--- src/rtl/pipe_pkg.sv ---
// Shared definitions for the pipeline control sequencer: FSM states,
// RV32 opcode constants, ALU op codes and control-vector bit indices.
package pipe_pkg;

  typedef enum logic [2:0] {
    ST_IDLE   = 3'd0,
    ST_RUN    = 3'd1,
    ST_LOAD2  = 3'd2,
    ST_BUBBLE = 3'd3,
    ST_HALT   = 3'd4
  } state_t;

  localparam logic [6:0]  OP_R        = 7'b0110011;
  localparam logic [6:0]  OP_IMM      = 7'b0010011;
  localparam logic [6:0]  OP_LOAD     = 7'b0000011;
  localparam logic [6:0]  OP_STORE    = 7'b0100011;
  localparam logic [6:0]  OP_BRANCH   = 7'b1100011;
  localparam logic [31:0] INST_EBREAK = 32'h00100073;

  localparam logic [3:0]  ALU_ADD = 4'b0000;
  localparam logic [3:0]  ALU_SUB = 4'b1000;

  // Control vector is ascending [0:12]; the ALU op field sits at [7:10]
  // with the op MSB at index 7.
  localparam int CTRL_W       = 13;
  localparam int CTRL_PC_SEL  = 0;
  localparam int CTRL_REG_WR  = 1;
  localparam int CTRL_IMM_SB  = 5;
  localparam int CTRL_ALU_SRC = 6;
  localparam int CTRL_OP_MSB  = 7;
  localparam int CTRL_OP_LSB  = 10;
  localparam int CTRL_DMEM_WR = 11;
  localparam int CTRL_WB_DMEM = 12;

  typedef logic [0:CTRL_W-1] ctrl_t;

  // Control word for the writeback cycle of a load.
  function automatic ctrl_t load2_ctrl();
    ctrl_t c;
    c = '0;
    c[CTRL_REG_WR]  = 1'b1;
    c[CTRL_WB_DMEM] = 1'b1;
    c[CTRL_ALU_SRC] = 1'b1;
    c[CTRL_OP_MSB:CTRL_OP_LSB] = ALU_ADD;
    return c;
  endfunction

endpackage

--- src/rtl/pipe_decode.sv ---
// Pure combinational decode of an RV32 instruction word into the datapath
// control vector, plus classification flags used by the sequencer FSM.
module pipe_decode
  import pipe_pkg::*;
(
  input  logic [31:0] inst,
  input  logic        alu_zero,
  output ctrl_t       ctrl,
  output logic        is_load,
  output logic        is_ebreak,
  output logic        is_illegal
);

  logic [6:0] opcode;
  logic [2:0] funct3;
  logic       funct7_b5;

  assign opcode    = inst[6:0];
  assign funct3    = inst[14:12];
  assign funct7_b5 = inst[30];

  // Opcode/funct to control mapping; undecodable words leave ctrl at 0.
  always_comb begin
    ctrl       = '0;
    is_load    = 1'b0;
    is_ebreak  = 1'b0;
    is_illegal = 1'b0;
    if (inst == INST_EBREAK) begin
      is_ebreak = 1'b1;
    end else begin
      case (opcode)
        OP_R: begin
          ctrl[CTRL_REG_WR] = 1'b1;
          ctrl[CTRL_OP_MSB:CTRL_OP_LSB] = {funct7_b5, funct3};
        end
        OP_IMM: begin
          ctrl[CTRL_REG_WR]  = 1'b1;
          ctrl[CTRL_ALU_SRC] = 1'b1;
          // Only SRAI uses bit 30 as an op modifier; for other I-ALU ops
          // bit 30 is just immediate data.
          if (funct3 == 3'b101 && funct7_b5)
            ctrl[CTRL_OP_MSB:CTRL_OP_LSB] = 4'b1101;
          else
            ctrl[CTRL_OP_MSB:CTRL_OP_LSB] = {1'b0, funct3};
        end
        OP_LOAD: begin
          if (funct3 == 3'b010) begin
            ctrl[CTRL_ALU_SRC] = 1'b1;
            ctrl[CTRL_OP_MSB:CTRL_OP_LSB] = ALU_ADD;
            is_load = 1'b1;
          end else begin
            is_illegal = 1'b1;
          end
        end
        OP_STORE: begin
          if (funct3 == 3'b010) begin
            ctrl[CTRL_DMEM_WR] = 1'b1;
            ctrl[CTRL_IMM_SB]  = 1'b1;
            ctrl[CTRL_ALU_SRC] = 1'b1;
            ctrl[CTRL_OP_MSB:CTRL_OP_LSB] = ALU_ADD;
          end else begin
            is_illegal = 1'b1;
          end
        end
        OP_BRANCH: begin
          if (funct3[2:1] == 2'b00) begin
            ctrl[CTRL_IMM_SB] = 1'b1;
            ctrl[CTRL_OP_MSB:CTRL_OP_LSB] = ALU_SUB;
            // BEQ taken on zero, BNE taken on non-zero.
            ctrl[CTRL_PC_SEL] = alu_zero ^ funct3[0];
          end else begin
            is_illegal = 1'b1;
          end
        end
        default: is_illegal = 1'b1;
      endcase
    end
  end

endmodule

--- src/rtl/pipe_ctrl.sv ---
// Control sequencer for the three-stage RV32 pipeline. Sequences issue,
// load writeback, post-branch bubble and halt. Optional retired-instruction
// counter built when PIPE_CTRL_PERF_EN is defined.
module pipe_ctrl
  import pipe_pkg::*;
(
  input  logic        clk,
  input  logic        rst_n,
  input  logic        run,
  input  logic [31:0] inst,
  input  logic        alu_zero,
  output logic [0:12] ctrl,
  output logic        pc_en,
  output logic        halted,
  output logic        illegal
`ifdef PIPE_CTRL_PERF_EN
  ,
  output logic [31:0] retired
`endif
);

  state_t state, state_next;
  logic   illegal_flag;
  ctrl_t  dec_ctrl;
  logic   dec_load, dec_ebreak, dec_illegal;
  logic   issue_stop;

  pipe_decode u_decode (
    .inst       (inst),
    .alu_zero   (alu_zero),
    .ctrl       (dec_ctrl),
    .is_load    (dec_load),
    .is_ebreak  (dec_ebreak),
    .is_illegal (dec_illegal)
  );

  assign issue_stop = dec_ebreak | dec_illegal;

  // Next-state and combinational control outputs per state.
  always_comb begin
    state_next = state;
    ctrl       = '0;
    pc_en      = 1'b0;
    case (state)
      ST_IDLE: begin
        if (run) state_next = ST_RUN;
      end
      ST_RUN: begin
        if (issue_stop) begin
          state_next = ST_HALT;
        end else begin
          ctrl  = dec_ctrl;
          pc_en = ~dec_load;
          if (dec_load)
            state_next = ST_LOAD2;
          else if (dec_ctrl[CTRL_PC_SEL])
            state_next = ST_BUBBLE;
        end
      end
      ST_LOAD2: begin
        ctrl       = load2_ctrl();
        pc_en      = 1'b1;
        state_next = ST_RUN;
      end
      ST_BUBBLE: begin
        // Stale fetch after a redirect: advance PC, issue nothing.
        pc_en      = 1'b1;
        state_next = ST_RUN;
      end
      ST_HALT: begin
        state_next = ST_HALT;
      end
      default: state_next = ST_IDLE;
    endcase
  end

  assign halted  = (state == ST_HALT);
  // Reported in the offending issue cycle already, then held by the flag.
  assign illegal = illegal_flag | ((state == ST_RUN) & dec_illegal);

  // State register and sticky illegal flag.
  always_ff @(posedge clk or negedge rst_n) begin
    if (!rst_n) begin
      state        <= ST_IDLE;
      illegal_flag <= 1'b0;
    end else begin
      state <= state_next;
      if (state == ST_RUN && dec_illegal)
        illegal_flag <= 1'b1;
    end
  end

`ifdef PIPE_CTRL_PERF_EN
  logic retire_evt;

  // A load retires on its writeback cycle, everything else on issue.
  assign retire_evt = ((state == ST_RUN) & ~issue_stop & ~dec_load) |
                      (state == ST_LOAD2);

  // Retired-instruction counter, free-running wrap.
  always_ff @(posedge clk or negedge rst_n) begin
    if (!rst_n)
      retired <= '0;
    else if (retire_evt)
      retired <= retired + 32'd1;
  end
`endif

endmodule

--- config.mk ---
export PLATFORM = asap7
export DESIGN_NAME = pipe_ctrl
export DESIGN_NICKNAME = d
export VERILOG_FILES = /design/src/rtl/pipe_pkg.sv /design/src/rtl/pipe_decode.sv /design/src/rtl/pipe_ctrl.sv
export SDC_FILE = /design/constraint.sdc
export NUM_CORES = 1
export LEC_CHECK = 0
export BUFFER_PORTS_ARGS = -buffer_cell BUFx2_ASAP7_75t_R
export CAP_MARGIN = 15
export CORE_MARGIN = 1
export CORE_UTILIZATION = 44
export CORNER = TC
export CTS_BUF_LIST = BUFx8_ASAP7_75t_R
export DETAILED_ROUTE_END_ITERATION = 8
export PLACE_DENSITY_LB_ADDON = 0.05
export SLEW_MARGIN = 20
export SYNTH_ARGS = -nofsm -noshare
export SYNTH_HDL_FRONTEND = slang
export SYNTH_SLANG_ARGS = --single-unit
--- constraint.sdc ---
# times in ps, capacitances in fF
create_clock -name clk -period 350 [get_ports clk]
set_input_delay 35 -clock clk [delete_from_list [all_inputs] [get_ports clk]]
set_output_delay 35 -clock clk [all_outputs]
set_load 2 [all_outputs]
--- asap7_excerpts/config.mk ---
# Excerpt of asap7/config.mk
# A value set with ?= is a default, which the design's own settings replace.
export DONT_USE_CELLS          = *x1p*_ASAP7* *xp*_ASAP7*
export DONT_USE_CELLS          += SDF* ICG*
export PLACE_DENSITY ?= 0.60
export MIN_ROUTING_LAYER       ?= M2
export MIN_CLK_ROUTING_LAYER   ?= M4
export MAX_ROUTING_LAYER       ?= M7
--- asap7_excerpts/tech.lef ---
# Excerpt of asap7/lef/asap7_tech_1x_201209.lef
LAYER M1
  TYPE ROUTING ;
  DIRECTION VERTICAL ;
  PITCH 0.036 ;
  WIDTH 0.018 ;
END M1
LAYER M2
  TYPE ROUTING ;
  DIRECTION HORIZONTAL ;
  WIDTH 0.018 ;
  PITCH 0.045 0.036 ;
END M2
LAYER M3
  TYPE ROUTING ;
  DIRECTION VERTICAL ;
  PITCH 0.036 ;
  WIDTH 0.018 ;
END M3
LAYER M4
  TYPE ROUTING ;
  DIRECTION HORIZONTAL ;
  PITCH 0.048 ;
  WIDTH 0.024 ;
END M4
LAYER M5
  TYPE ROUTING ;
  DIRECTION VERTICAL ;
  PITCH 0.048 ;
  WIDTH 0.024 ;
END M5
LAYER M6
  TYPE ROUTING ;
  DIRECTION HORIZONTAL ;
  PITCH 0.064 ;
  WIDTH 0.032 ;
END M6
LAYER M7
  TYPE ROUTING ;
  DIRECTION VERTICAL ;
  PITCH 0.064 ;
  WIDTH 0.032 ;
  TYPE ROUTING ;
  DIRECTION VERTICAL ;
END M7
# Excerpt of asap7/lef/asap7sc7p5t_28_R_1x_220121a.lef
SITE asap7sc7p5t
  CLASS CORE ;
  SIZE 0.054 BY 0.270 ;
END asap7sc7p5t
--- asap7_excerpts/setRC.tcl ---
# Excerpt of asap7/setRC.tcl
# Resistance in kohm and capacitance in fF, per um of wire. Final timing uses extracted values instead.
set_layer_rc -layer M2 -resistance 4.62311E-02 -capacitance 1.84542E-01
set_layer_rc -layer M3 -resistance 3.63251E-02 -capacitance 1.53955E-01
set_layer_rc -layer M4 -resistance 2.03083E-02 -capacitance 1.89434E-01
set_layer_rc -layer M5 -resistance 1.93005E-02 -capacitance 1.71593E-01
set_layer_rc -layer M6 -resistance 1.18619E-02 -capacitance 1.76146E-01
set_layer_rc -layer M7 -resistance 1.25311E-02 -capacitance 1.47030E-01
set_wire_rc -signal -resistance 3.23151E-02 -capacitance 1.73323E-01
set_wire_rc -clock -resistance 5.13971E-02 -capacitance 1.44549E-01
--- asap7_excerpts/cells.lib ---
/* Excerpt of the cell library that the flow read, with its values unchanged. It holds, for a
   selection of cell families, the type with the most total area after synthesis of the first run.
   It also covers part of the worst setup path after layout of the first run. Delay tables are given
   for some arcs of that path, cut to the rows and columns near its slews and loads. Units and
   nominal conditions, the same in each file, are given once. Other cells, attributes and tables are
   omitted. */
/* asap7/lib/NLDM/asap7sc7p5t_AO_RVT_TT_nldm_211120.lib.gz */
library (asap7sc7p5t_AO_RVT_TT_nldm_211120) {
  delay_model : table_lookup;
  capacitive_load_unit (1,ff);
  leakage_power_unit : "1pW";
  time_unit : "1ps";
  voltage_unit : "1V";
  nom_temperature : 25;
  nom_voltage : 0.7;
  operating_conditions (PVT_0P7V_25C) {
    process : 1;
    temperature : 25;
    voltage : 0.7;
  }
  cell (AO31x2_ASAP7_75t_R) {
    area : 0.23328;
    leakage_power () {
      value : 216.797;
    }
    pin (Y) {
      direction : output;
      function : "(A1 * A2 * A3) + (B)";
      max_capacitance : 92.16;
    }
    pin (A1) {
      direction : input;
      capacitance : 1.10756;
      rise_capacitance : 1.09548;
      fall_capacitance : 1.10756;
    }
    pin (A2) {
      direction : input;
      capacitance : 1.03094;
      rise_capacitance : 1.03094;
      fall_capacitance : 1.02899;
    }
    pin (A3) {
      direction : input;
      capacitance : 1.02065;
      rise_capacitance : 1.02065;
      fall_capacitance : 1.01781;
    }
    pin (B) {
      direction : input;
      capacitance : 0.911775;
      rise_capacitance : 0.911775;
      fall_capacitance : 0.910546;
    }
  }
}
/* asap7/lib/NLDM/asap7sc7p5t_INVBUF_RVT_TT_nldm_220122.lib.gz */
library (asap7sc7p5t_INVBUF_RVT_TT_nldm_211120) {
  lu_table_template (delay_template_7x7_x1) {
    variable_1 : input_net_transition;
    variable_2 : total_output_net_capacitance;
  }
  cell (BUFx2_ASAP7_75t_R) {
    area : 0.0729;
    pin (Y) {
      direction : output;
      function : "A";
      max_capacitance : 92.16;
      timing () {
        related_pin : "A";
        timing_sense : positive_unate;
        timing_type : combinational;
        cell_rise (delay_template_7x7_x1) {
          index_1 ("5, 10");
          index_2 ("1.44, 2.88, 5.76");
          values ( \
            "17.1391, 20.4947, 26.5415", \
            "18.9382, 22.2233, 28.3809" \
          );
        }
      }
    }
    pin (A) {
      direction : input;
      capacitance : 0.534279;
      rise_capacitance : 0.534279;
      fall_capacitance : 0.53423;
    }
  }
  cell (INVx1_ASAP7_75t_R) {
    area : 0.04374;
    pin (Y) {
      direction : output;
      function : "!A";
      max_capacitance : 46.08;
      timing () {
        related_pin : "A";
        timing_sense : negative_unate;
        timing_type : combinational;
        cell_rise (delay_template_7x7_x1) {
          index_1 ("20, 40, 80");
          index_2 ("0.72, 1.44");
          values ( \
            "11.5932, 15.2686", \
            "15.6899, 20.6986", \
            "21.0838, 28.1233" \
          );
        }
      }
    }
    pin (A) {
      direction : input;
      capacitance : 0.619928;
      rise_capacitance : 0.619928;
      fall_capacitance : 0.619647;
    }
  }
}
/* asap7/lib/NLDM/asap7sc7p5t_SEQ_RVT_TT_nldm_220123.lib */
library (asap7sc7p5t_SEQ_RVT_TT_nldm_220123) {
  lu_table_template (delay_template_7x7) {
    variable_1 : input_net_transition;
    variable_2 : total_output_net_capacitance;
  }
  cell (DFFASRHQNx1_ASAP7_75t_R) {
    area : 0.37908;
    leakage_power () {
      value : 288.555;
    }
    pin (QN) {
      direction : output;
      function : "IQN";
      max_capacitance : 46.08;
      timing () {
        related_pin : "CLK";
        timing_sense : non_unate;
        timing_type : rising_edge;
        cell_fall (delay_template_7x7) {
          index_1 ("5, 10, 20");
          index_2 ("0.72, 1.44, 2.88");
          values ( \
            "52.3163, 58.133, 67.2161", \
            "54.0278, 59.8579, 68.9454", \
            "57.3852, 63.2169, 72.3062" \
          );
        }
      }
    }
    pin (CLK) {
      direction : input;
      capacitance : 0.462899;
      rise_capacitance : 0.462899;
      fall_capacitance : 0.461096;
    }
    pin (D) {
      direction : input;
      capacitance : 0.561679;
      rise_capacitance : 0.561679;
      fall_capacitance : 0.558755;
    }
    pin (RESETN) {
      direction : input;
      capacitance : 0.73979;
      rise_capacitance : 0.73979;
      fall_capacitance : 0.737324;
    }
    pin (SETN) {
      direction : input;
      capacitance : 1.07945;
      rise_capacitance : 1.07724;
      fall_capacitance : 1.07945;
    }
    ff (IQN,IQNN) {
      clear : "!SETN";
      clocked_on : "CLK";
      next_state : "!D";
      preset : "!RESETN";
    }
  }
}
/* asap7/lib/NLDM/asap7sc7p5t_SIMPLE_RVT_TT_nldm_211120.lib.gz */
library (asap7sc7p5t_SIMPLE_RVT_TT_nldm_211120) {
  lu_table_template (delay_template_7x7_x1) {
    variable_1 : input_net_transition;
    variable_2 : total_output_net_capacitance;
  }
  cell (AND2x2_ASAP7_75t_R) {
    area : 0.08748;
    pin (Y) {
      direction : output;
      function : "(A * B)";
      max_capacitance : 92.16;
      timing () {
        related_pin : "B";
        timing_sense : positive_unate;
        timing_type : combinational;
        cell_rise (delay_template_7x7_x1) {
          index_1 ("40, 80");
          index_2 ("1.44, 2.88");
          values ( \
            "29.1856, 32.8519", \
            "35.9253, 39.6315" \
          );
        }
      }
    }
    pin (A) {
      direction : input;
      capacitance : 0.483326;
      rise_capacitance : 0.483326;
      fall_capacitance : 0.470103;
    }
    pin (B) {
      direction : input;
      capacitance : 0.526322;
      rise_capacitance : 0.526025;
      fall_capacitance : 0.526322;
    }
  }
  cell (AND3x1_ASAP7_75t_R) {
    area : 0.08748;
    leakage_power () {
      value : 100.76;
    }
    pin (Y) {
      direction : output;
      function : "(A * B * C)";
      max_capacitance : 46.08;
      timing () {
        related_pin : "A";
        timing_sense : positive_unate;
        timing_type : combinational;
        cell_rise (delay_template_7x7_x1) {
          index_1 ("5, 10, 20, 40");
          index_2 ("5.76, 11.52, 23.04");
          values ( \
            "43.9193, 66.7778, 112.209", \
            "45.264, 68.1175, 113.545", \
            "48.0587, 70.9473, 116.391", \
            "53.1461, 75.9972, 121.454" \
          );
        }
      }
      timing () {
        related_pin : "C";
        timing_sense : positive_unate;
        timing_type : combinational;
        cell_rise (delay_template_7x7_x1) {
          index_1 ("80, 160, 320");
          index_2 ("1.44, 2.88, 5.76");
          values ( \
            "37.2865, 43.9505, 56.0574", \
            "43.7865, 50.6245, 62.7533", \
            "52.6303, 59.9047, 72.4038" \
          );
        }
      }
    }
    pin (A) {
      direction : input;
      capacitance : 0.589755;
      rise_capacitance : 0.589102;
      fall_capacitance : 0.589755;
    }
    pin (B) {
      direction : input;
      capacitance : 0.553015;
      rise_capacitance : 0.553015;
      fall_capacitance : 0.541101;
    }
    pin (C) {
      direction : input;
      capacitance : 0.55229;
      rise_capacitance : 0.55229;
      fall_capacitance : 0.539277;
    }
  }
}
== Use of the excerpt's cells after synthesis of the first run ==
{| class="wikitable"
|+ Instances and area
! cell !! count !! area (sq um)
|-
| DFFASRHQNx1 || 4 || 1.516
|-
| AND3x1 || 10 || 0.875
|-
| AO31x2 || 3 || 0.700
|-
| INVx1 || 10 || 0.437
|-
| BUFx2 || 5 || 0.364
|-
| AND2x2 || 4 || 0.350
|-
| types not in the excerpt (17) || 33 || 3.485
|-
| all cells || 69 || 7.727
|}

== Slew, load and delay along the final worst setup path of the first run ==
Loads are pin plus wire capacitance. Wire resistance can move a delay away from a plain table lookup.

* Kind: register -> output
* Launch clock arrival: 40.3 ps

{| class="wikitable"
|+ Arc by arc
! cell !! pins !! transitions !! wire delay to the input (ps) !! slew at the input (ps) !! load capacitance (fF) !! arc delay (ps) !! output arrival (ps)
|-
| DFFASRHQNx1 || CLK->QN || rise->fall || 0.0 || 8.9 || 2.48 || 66.0 || 106.2
|-
| INVx1 || A->Y || fall->rise || 0.1 || 35.7 || 0.71 || 14.7 || 121.0
|-
| AND3x1 || A->Y || rise->rise || 0.1 || 16.0 || 8.41 || 56.9 || 178.0
|-
| AND3x1 || C->Y || rise->rise || 0.9 || 81.9 || 3.82 || 47.9 || 226.7
|-
| AND2x2 || B->Y || rise->rise || 0.3 || 41.2 || 0.61 || 27.3 || 254.3
|-
| BUFx2 || A->Y || rise->rise || 0.0 || 9.2 || 2.28 || 20.5 || 274.8
|}

* Arrival: 275.0 ps
* Required time: 315.0 ps
* Slack: 40.0 ps

==> results of run 1 <==
cell families (layout without fill, tap and decap cells):
family	after synthesis	in the layout	share of synthesized area, %
compound gates	15	15	26.6
xor+xnor	1	1	2.08
buf+inv	15	62	10.4
flops	4	4	19.6
other cells	2	7	1.13
simple gates	32	32	40.2
worst paths after layout:
kind	start	to	slack (ps)
worst min register to register	illegal_flag	illegal_flag	67
worst max-delay path	state[0]	ctrl[8]	40
max in group asynchronous	rst_n	illegal_flag	334
min in group clk	run	state[0]	34
worst max register to register	state[0]	state[0]	155
worst min-delay path	rst_n	state[2]	2
sequential cells by signal (all words and copies together), names as in the netlist:
name	count
illegal_flag	1
state	3
cells in the mapped netlist, types with 3 or more instances:
library cell | n | area share (%)
AND2x2 | 4 | 4.5
AO32x1 | 3 | 4.5
INVx1 | 10 | 5.7
BUFx2 | 5 | 4.7
AND3x1 | 10 | 11
AO31x2 | 3 | 9.1
DFFASRHQNx1 | 4 | 20
OR4x1 | 6 | 7.9
AO21x1 | 5 | 5.7
per-stage QoR:
| step | instances | util (%) | setup slack (ps) | cell area, sq um |
|---|---|---|---|---|
| finish | 151 | 74.5 | 40.0 | 12.6 |
| global route | 151 | 74.5 | 33.0 | 12.6 |
| CTS | 151 | 74.5 | 41.0 | 12.6 |
| detailed placement | 147 | 71.0 | 84.8 | 12.0 |
| global placement | 147 | 71.0 | 86.9 | 12.0 |
| floorplan | 74 | - | 122 | 7.95 |
layer usage:
metal,GRT usage [%],wire (microns)
M2,13.1,70
M4,3.28,22
M7,0,0
M6,0,0
M3,14.6,98
M5,7.20,33
worst max-delay path, stage by stage (launching register included):
cell,delay [ps]
DFFASRHQNx1,66
INVx1,15
AND3x1,57
AND3x1,48
AND2x2,27
BUFx2,20
area by class of cell:
| class | instances | area, sq um |
|---|---|---|
| multi-input combinational | 48 | 5.32 |
| fill | 111 | 4.29 |
| timing repair buffer | 49 | 3.57 |
| sequential | 4 | 1.52 |
| tap | 30 | 0.875 |
| clock buffer | 3 | 0.525 |
| inverter | 10 | 0.437 |
| tie | 7 | 0.306 |
where the power goes:
group	internal, mW	switching, mW	total (mW)
registers	0.0151	0.00307	0.0182
logic	0.0135	0.0141	0.0276
clock network	0.0288	0.00639	0.0352
==> summary.txt, run 1 <==
Clock tree
  – CTS tree: built
  – TritonCTS Sinks: 4
  – CTS Buf Count: 3
  – CTS H-tree lvls: 1
  – Root Driver: BUFx8
  – CTS Buffer Depth: 2
  – CTS clock-pin slew for the worst setup and hold paths: 9 ps
  – Hold buffer count at cts: 1
  – PostCTS Resize Cnt: 0
  – Setup bufs post-CTS: 0
  – Latest clock arrival within the worst-skew pair: 40 ps

Global route
  – Global-route wire length before repair: 365 microns
  – Aggregate global routing overflow: 0
  – Vias in the first global route: 967
  – Total track usage: 7.68%
  – Largest net degree at the start of global routing: 12

Setup path
  – Crit path required time: 315 ps
  – CP Class: register to output port
  – Worst path arrival time: 275 ps
  – Setup crit end kind: output port
  – Max FO, Critical Path: 11
  – Critical Path Source Type: register
  – Reg2Reg Depth: 3

Cells and area
  – Final net count: 159
  – Most frequent cells in the layout: BUFx2, INVx1, AND3x1
  – Share of cells above drive strength 1: 52.9%
  – Commonest non-fill, non-tap cell in the layout: BUFx2
  – Antenna cells: 0
  – Synth-to-layout area growth: 62.5%

Pwr
  – Pleak: 10.4 nW
  – VDD IR max: 0.00258 V
  – Pwr/cell area: 6450 nW/um^2
  – Tot Pwr: 0.0810 mW

Yosys
  – Post-synthesis register bit count: 4
  – Syn_area_per_cell: 0.112 sq um
  – Cells after Synth: 69
  – Netlist cell types: 23
  – Sequential area share after synthesis: 19.6%
  – Post-synth ARST share: 100%
  – Mapped Area: 7.73 sq um
  – Yosys warnings: 1
  – Ys flop type: DFFASRHQNx1

Die
  – Placement Rows: 15
  – # IOs: 52
  – Die area: 38.3 sq um
  – Die width: 6.19 microns
  – Initial core utilization: 45.9%
  – Die Span Y: 6.19 microns
  – Core footprint: 16.8 sq um

STA
  – Setup tns final: 0 ps
  – Clk_skew: 0.544 ps
  – Period utilization: 88.6%
  – Pins Over Slew Limit: 0
  – Count of final setup violators: 0
  – Relative slew slack: 74.4%
  – Final Hold Slack: 2.25 ps
  – Post-route minimum period: 310 ps
  – Slew at the pin closest to its max-slew limit: 81.9 ps
  – RSZ-0062 raised after global routing: false
  – Hold Fails Final Rpt: 0
  – Fmax: 3.23 GHz

Drt
  – Antenna Violating Nets Remaining: 0
  – # DRC: 0
  – Average vias per placed instance: 5.94
  – DRT Wirelength: 225 microns
  – DRT Pass-1 Iters: 2
  – DR WL/cell: 1.49 microns
  – Via count: 897
  – DR iter-0 viols: 17

Placed design
  – Buffers on Ports: 48
  – Estimated wirelength of the detail-placed design: 202 microns
  – Gpl congestion: 0.509

Status
  – Status: finished clean

Job
  – Max-cap viol count: 0

Min path
  – Hold Path Class: input pin to async pin
(Power assumes the default switching activity.)
==> run 2, diff against run 1 <==
--- a/config.mk
+++ b/config.mk
@@ -10,7 +10,7 @@
 export CORE_MARGIN = 1
 export CORE_UTILIZATION = 44
 export CORNER = TC
-export CTS_BUF_LIST = BUFx8_ASAP7_75t_R
+export CTS_BUF_LIST = BUFx2_ASAP7_75t_R BUFx4_ASAP7_75t_R BUFx8_ASAP7_75t_R
 export DETAILED_ROUTE_END_ITERATION = 8
 export PLACE_DENSITY_LB_ADDON = 0.05
 export SLEW_MARGIN = 20
==> run 2 against run 1 <==
Effect of this change: critical path depth did not move; sequential power barely moved; die area did not move; largest cell class unchanged; largest power group is now combinational cells; highest routed layer unchanged.
==> summary.txt, run 2 (synthesized netlist as in run 1, its figures left out) <==
Cells and area
  – Antenna cells: 0 (unchanged)
  – Fillers: 112 (+0.90%)
  – Number of flip-flops in the largest register: 3 (unchanged)
  – Most flops, register: state
  – Register area: 1.52 sq um (unchanged)
  – Top flop regs: state: 3 flops, illegal_flag: 1 flops
  – Commonest non-fill, non-tap cell in the layout: BUFx2
  – Final net count: 159 (unchanged)
  – Share of cells above drive strength 1: 52.9% (unchanged)
  – Synth-to-layout area growth: 58.5%
  – Most frequent cells in the layout: BUFx2, INVx1, AND3x1
  – Multi-input gate area: 5.32 sq um (unchanged)

Die
  – Core footprint: 16.8 sq um (unchanged)
  – Die width: 6.19 microns (unchanged)
  – # IOs: 52 (unchanged)
  – Placement Rows: 15 (unchanged)
  – Initial core utilization: 45.9% (unchanged)
  – Die Span Y: 6.19 microns (unchanged)
  – Die area: 38.3 sq um (unchanged)

Job
  – Max-cap viol count: 0 (unchanged)

Drt
  – WL M2: 68 microns (-2.9%)
  – # DRC: 0 (unchanged)
  – Detail Route M3 WL: 95 microns (-3.1%)
  – DRT Pass-1 Iters: 3 (+1)
  – DR WL/cell: 1.47 microns (-1.3%)
  – Antenna Violating Nets Remaining: 0 (unchanged)
  – Average vias per placed instance: 5.83 (-1.9%)
  – M4 routed wirelength: 24 microns (+9.1%)
  – DR iter-0 viols: 22 (+5)
  – DRT Wirelength: 222 microns (-1.3%)
  – Via count: 880 (-1.9%)

Global route
  – Largest net degree at the start of global routing: 12 (unchanged)
  – Total track usage: 7.64% (-0.041 points)
  – Global-route wire length before repair: 363 microns (-0.55%)
  – Vias in the first global route: 977 (+1.0%)
  – Aggregate global routing overflow: 0 (unchanged)

STA
  – Setup tns final: 0 ps (unchanged)
  – Slew at the pin closest to its max-slew limit: 81.5 ps (-0.390 ps)
  – Hold Fails Final Rpt: 0 (unchanged)
  – Period utilization: 86.7% (-1.9 points)
  – Clk_skew: 1.69 ps (+1.14 ps)
  – Relative slew slack: 74.5% (+0.12 points)
  – Final Hold Slack: 7.80 ps (+5.55 ps)
  – Count of final setup violators: 0 (unchanged)
  – Fmax: 3.30 GHz (+2.2%)
  – Pins Over Slew Limit: 0 (unchanged)
  – Post-route minimum period: 303 ps (-6.65 ps)
  – RSZ-0062 raised after global routing: false

Setup path
  – RR Startpoint: state[0]
  – Cell mode on critical path: AND3x1
  – Crit path max-delay family: simple AND/OR/NAND/NOR gates
  – Worst-path cell chain: INVx1 -> AND3x1 -> AND3x1 -> AND2x2 -> BUFx2
  – Max FO, Critical Path: 11 (unchanged)
  – Worst path arrival time: 268 ps (-7 ps)
  – Slowest CP cell: DFFASRHQNx1
  – Critical Path Source Type: register
  – Worst path bufs/invs: 2 (unchanged)
  – Crit path required time: 315 ps (about the same)
  – Worst reg2reg path endpoint: state[0]
  – Setup crit end kind: output port
  – CP max stage delay: 66 ps (about the same)
  – CP Class: register to output port
  – FF-to-FF setup slack: 155 ps (about the same)
  – Reg2Reg Depth: 3 (unchanged)

Pwr
  – Pwr/cell area: 4880 nW/um^2 (-24%)
  – VDD IR max: 0.00209 V (-19%)
  – Pleak: 9.90 nW (-4.9%)

Clock tree
  – CTS clock-pin slew for the worst setup and hold paths: 10 ps (+2 ps)
  – CTS Buffer Depth: 2 (unchanged)
  – Latest clock arrival within the worst-skew pair: 34 ps (-6 ps)
  – PostCTS Resize Cnt: 0 (unchanged)
  – TritonCTS Sinks: 4 (unchanged)
  – CTS tree: built
  – CTS Buf Count: 3 (unchanged)
  – Setup bufs post-CTS: 0 (unchanged)
  – CTS H-tree lvls: 1 (unchanged)
  – Root Driver: BUFx2

Status
  – Status: finished clean

Placed design
  – Gpl congestion: 0.509 (unchanged)
  – Buffers on Ports: 48 (unchanged)
  – Estimated wirelength of the detail-placed design: 202 microns (unchanged)

Min path
  – Hold Path Class: input pin to async pin
==> run 2: cell types whose count changed in the layout (fill, tap and decap cells not counted) <==
| cell | before | now |
|---|---|---|
| BUFx2 | 49 | 52 |
| BUFx8 | 3 | 0 |
==> run 2: worst max path at each step <==
| stage | from | end | cells after the start |
|---|---|---|---|
| 2_1_floorplan | state[0] | ctrl[7] | 5 |
| 3_3_place_gp | state[0] | ctrl[9] | 5 |
| 3_5_place_dp | state[0] | ctrl[8] | 5 |
| 4_1_cts | state[0] | ctrl[9] | 5 |
| 5_1_grt | state[0] | ctrl[8] | 5 |
| 6_report | state[0] | ctrl[9] | 5 |
==> run 2: stage by stage <==
step	util (%)	worst slack (ps)	cell area, sq um	total power, mW	cells
2_1_floorplan	-	122	7.95	0.0353	74
3_3_place_gp	71.0	86.9	12.0	0.0455	147
3_5_place_dp	71.0	84.8	12.0	0.0458	147
4_1_cts	72.7	47.8	12.2	0.0598	151
5_1_grt	72.7	38.3	12.2	0.0623	151
6_report	72.7	46.7	12.2	0.0598	151
==> run 2: repair_timing <==
item	in CTS	in global routing
hold endpoints to repair	4	0
setup endpoints to repair	0	0
hold buffers	1	0
==> run 2: final cells by class <==
type,count,share of cell area (%)
Multi-Input combinational cell,48,43.5
Timing Repair Buffer,49,29.2
Sequential cell,4,12.4
Tap cell,30,7.14
Tie cell,7,2.50
Clock buffer,3,1.79
Inverter,10,3.57
==> run 2: power by group <==
group          total, mW  leakage, nW  internal [mW]  switching, mW
registers         0.0182        0.681         0.0151        0.00308
logic             0.0275         9.01         0.0135         0.0140
clock network     0.0141        0.205        0.00862        0.00546
==> run 2: metal layers <==
metal | part of all wire [%] | vias up | global-route usage (%)
M1 | - | 357 | -
M2 | 31 | 419 | 13.0
M3 | 43 | 70 | 14.3
M4 | 11 | 34 | 3.28
M5 | 15 | 0 | 7.56
M6 | 0 | 0 | 0
M7 | 0 | - | 0
==> run 3, diff against run 2 <==
--- a/config.mk
+++ b/config.mk
@@ -7,8 +7,11 @@
 export LEC_CHECK = 0
 export BUFFER_PORTS_ARGS = -buffer_cell BUFx2_ASAP7_75t_R
 export CAP_MARGIN = 15
+export CELL_PAD_IN_SITES_DETAIL_PLACEMENT = 1
+export CELL_PAD_IN_SITES_GLOBAL_PLACEMENT = 1
+export CORE_ASPECT_RATIO = 1.5
 export CORE_MARGIN = 1
-export CORE_UTILIZATION = 44
+export CORE_UTILIZATION = 31
 export CORNER = TC
 export CTS_BUF_LIST = BUFx2_ASAP7_75t_R BUFx4_ASAP7_75t_R BUFx8_ASAP7_75t_R
 export DETAILED_ROUTE_END_ITERATION = 8
@@ -16,4 +19,6 @@
 export SLEW_MARGIN = 20
 export SYNTH_ARGS = -nofsm -noshare
 export SYNTH_HDL_FRONTEND = slang
+export SYNTH_HIERARCHICAL = 1
+export SYNTH_MINIMUM_KEEP_SIZE = 0
 export SYNTH_SLANG_ARGS = --single-unit
==> run 3 against run 2 <==
Effect of this change: the flow now finishes with violations (setup timing); final area is 25% higher; synthesized cell count is 17% higher; flip-flop and latch count stayed put; maximum frequency is 14% lower; worst hold slack better by 0.50 ps; worst setup slack worse by 51 ps; critical path depth is 4 higher; first-iteration DRC count is 73% lower; highest routed layer unchanged.
==> summary.txt, run 3 <==
Setup path
  – Setup crit end kind: output port
  – Crit path required time: 315 ps (about the same)
  – CP startpoint: inst[19]
  – Critical Path Source Type: input pin
  – Max FO, Critical Path: 6 (-5)
  – CP max stage delay: 47 ps (-19 ps)
  – CP Class: input pin to output port
  – Reg2Reg Depth: 4 (+1)
  – Worst-path cell chain: BUFx6f -> OR4x1 -> OR5x1 -> OR4x1 -> AO221x2 -> NOR2x2 -> AND4x2 -> AND2x2 -> BUFx6f
  – Worst path arrival time: 319 ps (+51 ps)
  – Slowest CP cell: OR5x1
  – RR Startpoint: state[0]

STA
  – Slew at the pin closest to its max-slew limit: 61.4 ps (-20.1 ps)
  – Clk_skew: 1.22 ps (-0.463 ps)
  – Post-route minimum period: 354 ps (+50.7 ps)
  – Count of final setup violators: 9 (+9)
  – Relative slew slack: 80.8% (+6.3 points)
  – Period utilization: 101% (+14 points)
  – Fmax: 2.82 GHz (-14%)
  – RSZ-0062 raised after global routing: true
  – Slack of the critical path: -4.08 ps (-50.7 ps)
  – Hold Fails Final Rpt: 0 (unchanged)
  – Pins Over Slew Limit: 0 (unchanged)

Clock tree
  – CTS clock-pin slew for the worst setup and hold paths: 9 ps (about the same)
  – Root Driver: BUFx2
  – CTS Buf Count: 3 (unchanged)
  – CTS tree: built
  – Latest clock arrival within the worst-skew pair: 34 ps (about the same)
  – TritonCTS Sinks: 4 (unchanged)
  – CTS H-tree lvls: 1 (unchanged)
  – CTS Buffer Depth: 2 (unchanged)

Drt
  – DR iter-0 viols: 6 (-73%)
  – DR WL/cell: 1.50 microns (+1.8%)
  – # DRC: 0 (unchanged)
  – Antenna Violating Nets Remaining: 0 (unchanged)
  – DRT Wirelength: 283 microns (+27%)
  – Average vias per placed instance: 5.07 (-13%)
  – DRT Pass-1 Iters: 2 (-1)
  – Via count: 958 (+8.9%)

Die
  – Placement Rows: 23 (+8)
  – Initial core utilization: 32.9% (-13 points)
  – # IOs: 52 (unchanged)
  – Die width: 6.33 microns (+2.2%)
  – Die area: 53.7 sq um (+40%)
  – Core footprint: 26.5 sq um (+57%)
  – Die Span Y: 8.49 microns (+37%)

Global route
  – Global-route wire length before repair: 461 microns (+27%)
  – Vias in the first global route: 1122 (+15%)
  – Largest net degree at the start of global routing: 8 (-4)
  – Total track usage: 6.68% (-0.97 points)
  – Aggregate global routing overflow: 0 (unchanged)

Cells and area
  – Fillers: 246 (+120%)
  – Number of flip-flops in the largest register: 3 (unchanged)
  – Antenna cells: 0 (unchanged)
  – Commonest non-fill, non-tap cell in the layout: BUFx2
  – Most frequent cells in the layout: BUFx2, AND2x2, BUFx3
  – Most flops, register: state
  – Final net count: 181 (+14%)
  – Share of cells above drive strength 1: 61.5% (+8.6 points)
  – Synth-to-layout area growth: 76.1%
  – Top flop regs: state: 3 flops, illegal_flag: 1 flops
  – Finished Layout Cells: 189 (+25%)

Pwr
  – Int Power: 0.0259 mW (-30%)
  – Pleak: 16.2 nW (+64%)
  – Tot Pwr: 0.0366 mW (-39%)
  – Switching Fraction: 29.1% (-8.7 points)
  – Pwr/cell area: 2390 nW/um^2 (-51%)
  – Switching power: 0.0106 mW (-53%)
  – Clock Power Share: 37.2% (+14 points)
  – Sequential Power Share: 23.0% (-7.4 points)
  – Comb pwr share: 39.9% (-6.1 points)
  – VDD IR max: 0.000971 V (-53%)

Yosys
  – Top-area cell type share of the netlist area: 17.4% (-2.2 points)
  – Sequential area share after synthesis: 17.4% (-2.2 points)
  – Post-synthesis register bit count: 4 (unchanged)
  – Yosys warnings: 33 (+32)
  – Area contributors post-synth: DFFASRHQNx1, AND2x2, AO21x1
  – Cells after Synth: 81 (+17%)
  – Dominant cell type by area after synthesis: DFFASRHQNx1
  – Commonest cells post-synth: AND2x2, INVx1, AO21x1, OR4x1, AND3x1
  – Netlist cell types: 28 (+22%)
  – Most numerous cell in the Yosys netlist: AND2x2
  – Ys flop type: DFFASRHQNx1
  – Post-synth ARST share: 100% (unchanged)
  – Mapped Area: 8.70 sq um (+13%)
  – Syn_area_per_cell: 0.107 sq um (-4.0%)

Min path
  – Hold Path Class: input pin to async pin

Placed design
  – Gpl congestion: 0.558 (+9.6%)
  – Dpl cells: 181 (+23%)
  – Buffers on Ports: 48 (unchanged)
  – Estimated wirelength of the detail-placed design: 244 microns (+21%)

Status
  – Status: complete, but fails checks
  – Violated checks: setup timing

Job
  – Max-cap viol count: 0 (unchanged)
## run 3: changes by cell type after synthesis, sizes merged, moves of 2 or more
cell,delta
AO31,-3
OA21,+2
AO21,+3
NOR3,+3
AO33,-2
AO32,-2
AND3,-5
OR3,+3
AND2,+13
## run 3: final timing paths
| path | to | slack (ps) |
|---|---|---|
| worst min register to register | illegal_flag | 69 |
| max in group asynchronous | illegal_flag | 327 |
| worst max register to register | state[1] | 141 |
| min in group clk | state[0] | 48 |
| worst min-delay path | state[1] | 8 |
| worst max-delay path | ctrl[8] | -4 |
## run 3: power by group through the flow
stage / combinational, mW / clock (mW) / sequential [mW]
after global placement: 0.0128 / 0 / 0.00854
after detailed placement: 0.0130 / 0 / 0.00854
final: 0.0146 / 0.0136 / 0.00841
after CTS: 0.0142 / 0.0138 / 0.00840
after global routing: 0.0153 / 0.0141 / 0.00840
after floorplan: 0.00485 / 0 / 0.00855
## run 3: final cells by class
class,count,area [sq um],share of cell area (%)
multi-input combinational,61,6.33,41.3
timing repair buffer,57,5.12,33.4
inverter,10,0.452,2.95
sequential,4,1.52,9.90
tie,8,0.350,2.28
clock buffer,3,0.219,1.43
tap,46,1.34,8.75
## run 3: cell families after synthesis
group	Yosys count	share of synthesized area, %
and+or+nand+nor	45	51.9
DFF	4	17.4
other	2	1.01
AOI/OAI and AO/OA	14	17.6
buffers and inverters	15	10.2
xor gates and xnor gates	1	1.84
## run 3: worst max-delay path: cells and delay by family
kind / cells / cell delay (ps)
AOI/OAI and AO/OA: 1 / 41
buffers and inverters: 2 / 29
and+or+nand+nor: 6 / 212
## run 3: routing by layer
| layer | GRT usage (%) | up-vias | wire length [microns] |
|---|---|---|---|
| M4 | 2.76 | 30 | 24 |
| M7 | 0 | - | 0 |
| M2 | 9.28 | 475 | 77 |
| M5 | 5.70 | 0 | 33 |
| M6 | 0 | 0 | 0 |
| M1 | - | 401 | - |
| M3 | 15.0 | 52 | 147 |
## run 3: metrics by stage
stage / area (sq um) / util (%) / TNS [ps] / worst slack, ps / hold slack, ps
after detailed placement: 13.8 / 52.1 / -194 / -22.5 / 29.7
after global routing: 15.3 / 57.8 / -97.2 / -12.1 / 8.57
final: 15.3 / 57.8 / -27.4 / -4.08 / 8.30
after floorplan: 8.97 / - / 0 / 6.50 / 13.8
after global placement: 13.8 / 52.1 / -152 / -17.5 / 29.7
after CTS: 15.0 / 56.7 / -25.6 / -3.67 / 8.40
## run 3: repair_timing
item	in CTS	in global routing
endpoints found under the hold margin	4	0
setup buffers	3	0
cloned	1	0
pin swaps	13	3
hold buffers	1	0
endpoints found under the setup margin	9	9
resized for setup	24	8
